## src/rtl/stack_drain_seq.sv

```systemverilog
// Pops a hardware stack one entry at a time and shows each popped value on the LEDs
// for a fixed hold time. It can drain the whole stack or pop a single entry.
module stack_drain_seq #(
    parameter int DATA_WIDTH  = 4,
    parameter int ADDR_WIDTH  = 4,
    parameter int HOLD_CYCLES = 100000000
) (
    input  logic                  clk,
    input  logic                  reset,
    input  logic                  start,
    input  logic                  step,
    input  logic                  abort,
    input  logic                  empty,
    input  logic [DATA_WIDTH-1:0] r_data,
    output logic                  pop,
    output logic [DATA_WIDTH-1:0] led,
    output logic                  led_valid,
    output logic                  busy,
    output logic                  done,
    output logic [ADDR_WIDTH:0]   popped_count
);

    localparam int HW = (HOLD_CYCLES > 2) ? $clog2(HOLD_CYCLES) : 1;
    localparam int CW = ADDR_WIDTH + 1;
    localparam logic [HW-1:0] HOLD_LAST = HW'(HOLD_CYCLES - 1);
    localparam logic [CW-1:0] CNT_MAX   = CW'(1 << ADDR_WIDTH);

    typedef enum logic [1:0] {
        IDLE = 2'd0,
        POP  = 2'd1,
        HOLD = 2'd2,
        DONE = 2'd3
    } state_t;

    state_t                state;
    state_t                state_n;
    logic [HW-1:0]         hold_cnt;
    logic [HW-1:0]         hold_n;
    logic                  single_step;
    logic                  single_n;
    logic [DATA_WIDTH-1:0] led_n;
    logic                  led_valid_n;
    logic [CW-1:0]         count_n;

    always_ff @(posedge clk) begin
        if (reset) begin
            state        <= IDLE;
            hold_cnt     <= '0;
            single_step  <= 1'b0;
            led          <= '0;
            led_valid    <= 1'b0;
            popped_count <= '0;
        end else begin
            state        <= state_n;
            hold_cnt     <= hold_n;
            single_step  <= single_n;
            led          <= led_n;
            led_valid    <= led_valid_n;
            popped_count <= count_n;
        end
    end

    // abort overrides everything else; the displayed value and count survive it
    always_comb begin
        state_n     = state;
        hold_n      = hold_cnt;
        single_n    = single_step;
        led_n       = led;
        led_valid_n = led_valid;
        count_n     = popped_count;
        pop         = 1'b0;
        done        = 1'b0;
        if (abort) begin
            state_n = IDLE;
            hold_n  = '0;
        end else begin
            case (state)
                IDLE: begin
                    if (start) begin
                        count_n     = '0;
                        led_valid_n = 1'b0;
                        single_n    = 1'b0;
                        state_n     = empty ? DONE : POP;
                    end else if (step && !empty) begin
                        count_n     = '0;
                        led_valid_n = 1'b0;
                        single_n    = 1'b1;
                        state_n     = POP;
                    end
                end
                POP: begin
                    pop         = 1'b1;
                    led_n       = r_data;
                    led_valid_n = 1'b1;
                    if (popped_count != CNT_MAX) begin
                        count_n = popped_count + 1'b1;
                    end
                    hold_n  = '0;
                    state_n = HOLD;
                end
                HOLD: begin
                    // empty is only trusted here, long after the pop has settled
                    if (hold_cnt == HOLD_LAST) begin
                        hold_n = '0;
                        if (single_step) begin
                            state_n = IDLE;
                        end else if (empty) begin
                            state_n = DONE;
                        end else begin
                            state_n = POP;
                        end
                    end else begin
                        hold_n = hold_cnt + 1'b1;
                    end
                end
                DONE: begin
                    done    = 1'b1;
                    state_n = IDLE;
                end
                default: begin
                    state_n = IDLE;
                end
            endcase
        end
    end

    assign busy = (state != IDLE);

endmodule

```

## config.mk

```make
export PLATFORM = ihp-sg13g2
export DESIGN_NAME = stack_drain_seq
export DESIGN_NICKNAME = d
export VERILOG_FILES = /design/src/rtl/stack_drain_seq.sv
export SDC_FILE = /design/constraint.sdc
export NUM_CORES = 1
export LEC_CHECK = 0
export BUFFER_PORTS_ARGS = -buffer_cell sg13g2_buf_4
export CAP_MARGIN = 20
export CORE_MARGIN = 20
export CORE_UTILIZATION = 40
export CTS_CLUSTER_DIAMETER = 50
export DETAILED_ROUTE_END_ITERATION = 8
export GPL_ROUTABILITY_DRIVEN = 0
export MAX_ROUTING_LAYER = Metal4
export PLACE_DENSITY_LB_ADDON = 0.3
export SLEW_MARGIN = 20
export SYNTH_ARGS = -nofsm -noshare
export SYNTH_HDL_FRONTEND = slang
export SYNTH_SLANG_ARGS = --single-unit
```

## constraint.sdc

```tcl
create_clock -name clk -period 2.7 [get_ports clk]
set_clock_uncertainty 0.05 [all_clocks]
set_input_delay 0.27 -clock clk [delete_from_list [all_inputs] [get_ports clk]]
set_output_delay 0.27 -clock clk [all_outputs]
set_load 0.03 [all_outputs]
```

==> run metrics, run 1 <==
outcome completed; Net Sw Power 192 uW; Layout area overhead 16.2%; initial antenna violation count 0; Synth area leader dfrbpq_1; PwrDens 213 nW/um^2; Core Region 11000 um^2; clk slew on worst S/H paths 0.05 ns; Critical Path RT 2.76 ns; min Tclk post-route 1.78 ns; fmax 0.562 GHz; Synth area leaders dfrbpq_1 (42%), nand4_1 (5.9%), a21oi_1 (5.7%); cell row count 27; Final ANT Viol Nets 0; register area share after synthesis 42.2%; Comb pwr share 6.0%; RSZ-0062 raised after global routing no; cells on worst reg2reg path 6; Max clock buf depth 2; register bit total from synthesis 40; starting density of the core 42.3%; Hold Path End led[3]; Critical Path, Cell by Cell or4_1, nor4_1, nand4_1, buf_1, nand4_1, nand3_1; CTS resizes 0; post-synth top area share 42.2%; yosys warns 1; total power 1150 uW; WL final 8590 um; Final Hold Fails 0; TAP cells 0; clock sinks 40; worst r2r dst hold_cnt[18]; DRT iter0 DRCs 115; slew at the pin with the worst max-slew slack 0.467 ns; Post-CTS Setup Bufs 0; Max-Cap Viols 0; Reg2Reg Setup Slack 0.92 ns; H-tree levels 3; Leak 0.361 uW; post-synthesis cell type count 30; final net count 417; Setup CP Type reg -> reg; Die ar. 21800 um^2; worst flop-to-flop path startpoint hold_cnt[17]; pins over their slew limit 0; Max-slew headroom 81.4%; crit end category flip-flop; Sw Share 16.7%; worst hold start reset; CP Launch Type flip-flop; Root Driver buf_4; routed vias/inst 6.12; Worst EP arrival 1.84 ns; post-DP HPWL 6550 um; critical path's most frequent cell nand4_1; Critical Path Fanout Max 8; hold_ws 0.132 ns; num ports 23; CTS tree done; Int Pwr 958 uW; first-pass GRT wire length 14000 um; Worst Hold Class in -> reg; final setup fails 0; Worst path max stage delay 0.49 ns; share of cells above drive strength 1 8.15%; Slowest-stage cell, CP nand4_1; most frequent cells in the layout dfrbpq_1 (40), tiehi (40), nand2_1 (33); crit path launch hold_cnt[17]; max-fanout violation count 0; hold depth 2; final worst-path cycle share 65.9%; clock power share 22.7%; synthesized area per cell 14.1 um^2; Cell Area, Synth 4640 um^2; # hold bufs at CTS 0; CP delay by family, top simple AND/OR/NAND/NOR gates; die height 148 um; Syn Inst Count 330; largest net degree at the start of global routing 9; DR vias 2480; Reg power frac 71.2%; Clk Latency, worst-skew pair 0.23 ns; PortBufs 22; DR WL/cell 21.2 um; Setup Total Neg Slack 0 ns; worst vdd ir 2140 uV; diode count 0; vias in the first global route 2405; Worst Path Buf+Inv 1; DRC violations left 0; Global Route Usage Sum 7.71%; CTS Buf Count 9; Pre-antenna DRT Iters 4; fin util 49.1%; chip width 148 um; total overflow reported by the global router 0
## cell families after synthesis
kind of cell	share of synthesized area, %
AOI/OAI and AO/OA	14.1
xor gates and xnor gates	0.313
buffers and inverters	4.93
DFF	42.2
muxes	0.391
other	0.156
and+or+nand+nor	37.9
## per-layer routing
metal	wire, um	global-route usage (%)
Metal4	113	0
Metal5	0	-
Metal2	4390	13.5
Metal3	4090	9.15
## power by group through the flow
| stage | logic (uW) | clock network, uW | registers [uW] |
|---|---|---|---|
| floorplan | 42.1 | 0 | 828 |
| global placement | 68.3 | 0 | 829 |
| detailed placement | 68.9 | 0 | 829 |
| CTS | 69.0 | 271 | 819 |
| global route | 77.6 | 288 | 819 |
| finish | 69.6 | 262 | 819 |
## worst max path at each step
stage / slack [ns] / depth (start not counted) / to
global route: 0.81 / 6 / hold_cnt[23]
global placement: 1.02 / 6 / hold_cnt[18]
finish: 0.92 / 6 / hold_cnt[18]
CTS: 0.96 / 6 / hold_cnt[23]
floorplan: 1.35 / 5 / hold_cnt[23]
detailed placement: 0.98 / 6 / hold_cnt[23]
## state kept, by name, indices dropped and copies added (netlist names)
name / count
popped_count: 5
single_step: 1
led_valid: 1
state: 2
hold_cnt: 27
led: 4
## cells in the mapped netlist
| cell type | instances |
|---|---|
| nor4_1 | 8 |
| nor3_1 | 7 |
| a21o_1 | 3 |
| mux2_1 | 1 |
| tiehi | 1 |
| dfrbpq_1 | 40 |
| nand4_1 | 25 |
| or2_1 | 4 |
| nor4_2 | 1 |
| xor2_1 | 1 |
| buf_8 | 1 |
| nor2_1 | 30 |
| a22oi_1 | 14 |
| a21oi_1 | 29 |
| a221oi_1 | 2 |
| nand3_1 | 25 |
| inv_1 | 17 |
| and3_1 | 5 |
| nand2b_1 | 12 |
| o21ai_1 | 19 |
| buf_2 | 2 |
| nand3b_1 | 8 |
| buf_1 | 13 |
| and2_1 | 7 |
| nor2_2 | 1 |
| and4_1 | 6 |
| or4_1 | 3 |
| nor2b_1 | 11 |
| or3_1 | 1 |
| nand2_1 | 33 |
## layout make-up
type                    instances  area, um^2
fillers                       684        5580
inverters                      17        92.5
flip-flops and latches         40        1960
repair buffers                 43         472
clock buffers                   9         131
tie cells                      40         290
multi-input cells             256        2440
## metrics by stage
| step | setup slack, ns | cell area, um^2 | instances |
|---|---|---|---|
| after floorplan | 1.35 | 4920 | 369 |
| after global placement | 1.02 | 5260 | 396 |
| after detailed placement | 0.979 | 5260 | 396 |
| after CTS | 0.959 | 5390 | 405 |
| after global routing | 0.808 | 5390 | 405 |
| final | 0.921 | 5390 | 405 |
(Power assumes the default switching activity.)
==> run 2, diff against run 1 <==
ABC_AREA = 1   (was not set)
clock period = 1.8 ns   (was 2.7 ns; I/O delays follow)
==> run metrics, run 2 <==
total power 1740 uW; cell row count 25; CP Launch Type flip-flop; outcome completed; pins over their slew limit 0; multi-input logic area 1760 um^2; DRT iter0 DRCs 140; post-synthesis mux area share 0%; Compound-Gate Fraction of Synth Area 13.9%; largest family of logic cells by synthesized area simple AND/OR/NAND/NOR gates; most frequent cells in the layout inv_1 (42), dfrbpq_1 (40), tiehi (40); Setup Total Neg Slack 0 ns; max-fanout violation count 0; Top reg by flops hold_cnt; crit end category flip-flop; Global Route Usage Sum 7.41%; Syn Inst Count 282; die height 140 um; Layout area overhead 21.1%; Final ANT Viol Nets 0; fill cell count 572; Synth area leaders dfrbpq_1 (49%), a21oi_1 (7.0%), nand2_1 (6.7%); max reg flops 27; Max-Cap Viols 0; Synth area leader dfrbpq_1; setup slack after placement 0.0524 ns; simple-gate share of the synthesized area 29.8%; DR vias 2080; CTS Buf Count 9; top-count cell post-synth inv_1; Die ar. 19600 um^2; PortBufs 22; post-synthesis cell type count 24; Pre-antenna DRT Iters 4; commonest non-fill, non-tap cell in the layout inv_1; register area share after synthesis 49.1%; final worst-path cycle share 92.4%; Critical Path Fanout Max 6; Worst Hold Class in -> reg; Slowest-stage cell, CP dfrbpq_1; starting density of the core 42.5%; Worst EP arrival 1.73 ns; DRC violations left 0; Cell Area, Synth 3990 um^2; share of cells above drive strength 1 12.3%; slew at the pin with the worst max-slew slack 0.305 ns; total overflow reported by the global router 0; TAP cells 0; Largest regs hold_cnt x27, popped_count x5, led x4; Finished Layout Cells 365; DR WL/cell 20.0 um; placed cells 350; Worst path max stage delay 0.21 ns; Clk Latency, worst-skew pair 0.23 ns; yosys warns 1; diode count 0; Root Driver buf_4; H-tree levels 3; initial antenna violation count 0; post-synth top area share 49.1%; clk slew on worst S/H paths 0.04 ns; CTS tree done; worst vdd ir 3110 uV; Setup CP Type reg -> reg; fmax 0.601 GHz; Placed Area 4640 um^2; Max-slew headroom 87.9%; Critical Path RT 1.87 ns; largest net degree at the start of global routing 9; critical path's most frequent cell nand4_1; most common flop cell mapped by yosys dfrbpq_1; Critical Path, Cell by Cell nand3_1, nor3_2, nand4_1, nor3_2, nand4_1, buf_2, nor3_1, nand4_1, nand2_1, a21oi_2; WL final 7300 um; worst setup margin 0.136 ns; final instance area 4830 um^2; synth cell count leaders inv_1 (42), dfrbpq_1 (40), nand2_1 (37); chip width 140 um; register bit total from synthesis 40; final setup fails 0; min Tclk post-route 1.66 ns; synthesized area per cell 14.2 um^2; num ports 23; final net count 377; routed vias/inst 5.70; Max clock buf depth 2; Core Region 9390 um^2; first-pass GRT wire length 11800 um; clock sinks 40; Final Hold Fails 0; xor/xnor share of the synthesized area 0%; vias in the first global route 2077; Reg area 1960 um^2; post-DP HPWL 5620 um; PwrDens 361 nW/um^2; Leak 0.298 uW
run 2: cell types whose count changed in the layout (fill, tap and decap cells not counted), moves of 7 or more:
| cell | delta |
|---|---|
| inv_1 | +25 |
| nand4_1 | -16 |
| nor3_1 | +10 |
| a22oi_1 | -9 |
| nand3_1 | -9 |
| nand2b_1 | -7 |
| nor2b_1 | -7 |
run 2: power by group:
part	internal, uW	switching [uW]
sequential	1220	6.37
combinational	44.5	92.7
clock	183	200
total	1440	299
run 2: worst paths after layout:
kind                                    from      endpoint  slack, ns  cells past startpoint
worst max-delay path             hold_cnt[3]  hold_cnt[26]       0.14                     10
worst min-delay path               r_data[1]        led[1]       0.06                      3
worst max register to register   hold_cnt[3]  hold_cnt[26]       0.14                     10
worst min register to register  hold_cnt[16]  hold_cnt[16]       0.25                      1
run 2: cells by family after synthesis:
family,after synthesis
buf+inv,49
other cells,1
compound gates,56
flops,40
simple gates,136
run 2: layer usage:
layer	vias to the layer above	wire length, um	global-route usage [%]
Metal1	1112	-	-
Metal3	31	3260	8.49
Metal5	-	0	-
Metal2	937	3920	13.4
Metal4	0	113	0
run 2: layout make-up:
| cell class | count | share of cell area, % |
|---|---|---|
| Sequential cell | 40 | 40.5 |
| Multi-Input combinational cell | 192 | 36.4 |
| Timing Repair Buffer | 42 | 9.65 |
| Tie cell | 40 | 6.01 |
| Inverter | 42 | 4.73 |
| Clock buffer | 9 | 2.70 |
run 2: repair_timing:
| action | in CTS | in global routing |
|---|---|---|
| setup buffers | 0 | 6 |
| setup endpoints to repair | 0 | 8 |
| gates resized for setup | 0 | 3 |
| hold buffers | 0 | 0 |
run 2: worst max-delay path, delay by kind of cell (launching register included):
family / cells / cell delay [ns]
AO/OA/AOI/OAI: 1 / 0.05
AND/OR/NAND/NOR: 8 / 1.11
buffers and inverters: 1 / 0.13
flip-flops: 1 / 0.21
run 2: metrics by stage:
stage / util [%] / hold slack, ns
after CTS: 50.8 / 0.0477
after global placement: 49.4 / 0.244
after global routing: 51.5 / 0.0375
after detailed placement: 49.4 / 0.250
final: 51.5 / 0.0589
after floorplan: - / 0.216
==> run 3, diff against run 2 <==
CORE_ASPECT_RATIO = 1.2   (was not set)
SLEW_MARGIN = not set   (was 20)
clock period = 2.1 ns   (was 1.8 ns; I/O delays follow)
==> run metrics, run 3 (synthesis gave the netlist of run 2 again) <==
Critical Path RT 2.17 ns; pins over their slew limit 0; DRC violations left 0; max reg flops 27; Core Region 9600 um^2; DRT iter0 DRCs 110; initial antenna violation count 0; Max-Cap Viols 0; max-fanout violation count 0; cell row count 28; commonest non-fill, non-tap cell in the layout inv_1; Final Hold Fails 0; # hold bufs at CTS 0; PwrDens 314 nW/um^2; Max clock buf depth 2; DR WL/cell 20.3 um; Setup Total Neg Slack 0 ns; clock sinks 40; Final ANT Viol Nets 0; first-pass GRT wire length 11900 um; DR vias 2055; slew at the pin with the worst max-slew slack 0.316 ns; min Tclk post-route 1.88 ns; Worst Hold Class in -> reg; wire length on Metal3 3170 um; Root Driver buf_4; DR WL Metal4 305 um; Post-CTS Setup Bufs 0; total overflow reported by the global router 0; Die ar. 19600 um^2; Layout area overhead 19.0%; num ports 23; Top reg by flops hold_cnt; fmax 0.533 GHz; CP Launch Type flip-flop; RSZ-0062 raised after global routing no; Pre-antenna DRT Iters 4; clk slew on worst S/H paths 0.04 ns; TAP cells 0; total power 1490 uW; Finished Layout Cells 356; starting density of the core 41.6%; CTS resizes 0; diode count 0; Global Route Usage Sum 7.62%; CTS Buf Count 9; final setup fails 0; Setup CP Type reg -> reg; Metal2 Wirelength 3760 um; Leak 0.318 uW; largest net degree at the start of global routing 9; outcome completed; Max-slew headroom 87.4%; share of cells above drive strength 1 11.8%; Clk Latency, worst-skew pair 0.23 ns; CTS tree done; H-tree levels 3; Worst EP arrival 1.94 ns; WL final 7240 um; routed vias/inst 5.77; die height 149 um; top sig layer Metal4; final net count 368; worst vdd ir 2660 uV; crit end category flip-flop; Placed Area 4620 um^2; placed cells 347; Largest regs hold_cnt x27, popped_count x5, led x4; post-DP HPWL 5570 um; final instance area 4750 um^2; Critical Path Fanout Max 5; most frequent cells in the layout inv_1 (42), dfrbpq_1 (40), tiehi (40); vias in the first global route 2002; chip width 131 um; final worst-path cycle share 89.4%; PortBufs 22
[run 3: cell count changes in the layout (fill, tap and decap cells not counted), sizes merged]
cell	before	now
buf	51	42
[run 3: cell type report]
class,instances,area (um^2)
repair buffers,33,399
inverters,42,229
multi-input cells,192,1740
clock buffers,9,131
flip-flops and latches,40,1960
fillers,571,4850
tie cells,40,290
[run 3: worst max-delay path, cell delays in order, from the launching register on]
cell,delay [ns]
dfrbpq_1,0.20
nand3_1,0.13
nor3_2,0.15
nand4_1,0.24
nor3_2,0.16
nand4_1,0.32
nor2_2,0.16
nand2_2,0.08
nor2_2,0.07
nand2_1,0.06
nand2_1,0.05
nand2_2,0.05
a21oi_2,0.06
[run 3: final timing paths]
kind,end,slack [ns],startpoint,cells past startpoint
worst max-delay path,hold_cnt[26],0.22,hold_cnt[3],12
worst min-delay path,led[2],0.09,r_data[2],3
worst max register to register,hold_cnt[26],0.22,hold_cnt[3],12
worst min register to register,hold_cnt[16],0.26,hold_cnt[16],1
[run 3: where the power goes]
group / switching [uW] / total (uW) / internal (uW)
sequential: 5.30 / 1050 / 1040
clock: 169 / 326 / 157
combinational: 79.4 / 117 / 37.2
total: 254 / 1490 / 1240
[run 3: routing by layer]
layer	up-vias	track usage, %
Metal1	1093	-
Metal2	902	14.6
Metal3	60	8.09
Metal4	0	0
Metal5	-	-
[run 3: per-stage QoR]
step                      util [%]  hold WS (ns)  setup slack [ns]
final                         49.5        0.0870             0.223
after global routing          49.5        0.0661            0.0163
after CTS                     49.5        0.0803             0.245
after detailed placement      48.1         0.247             0.265
after global placement        48.1         0.242             0.338
after floorplan                  -         0.222             0.487
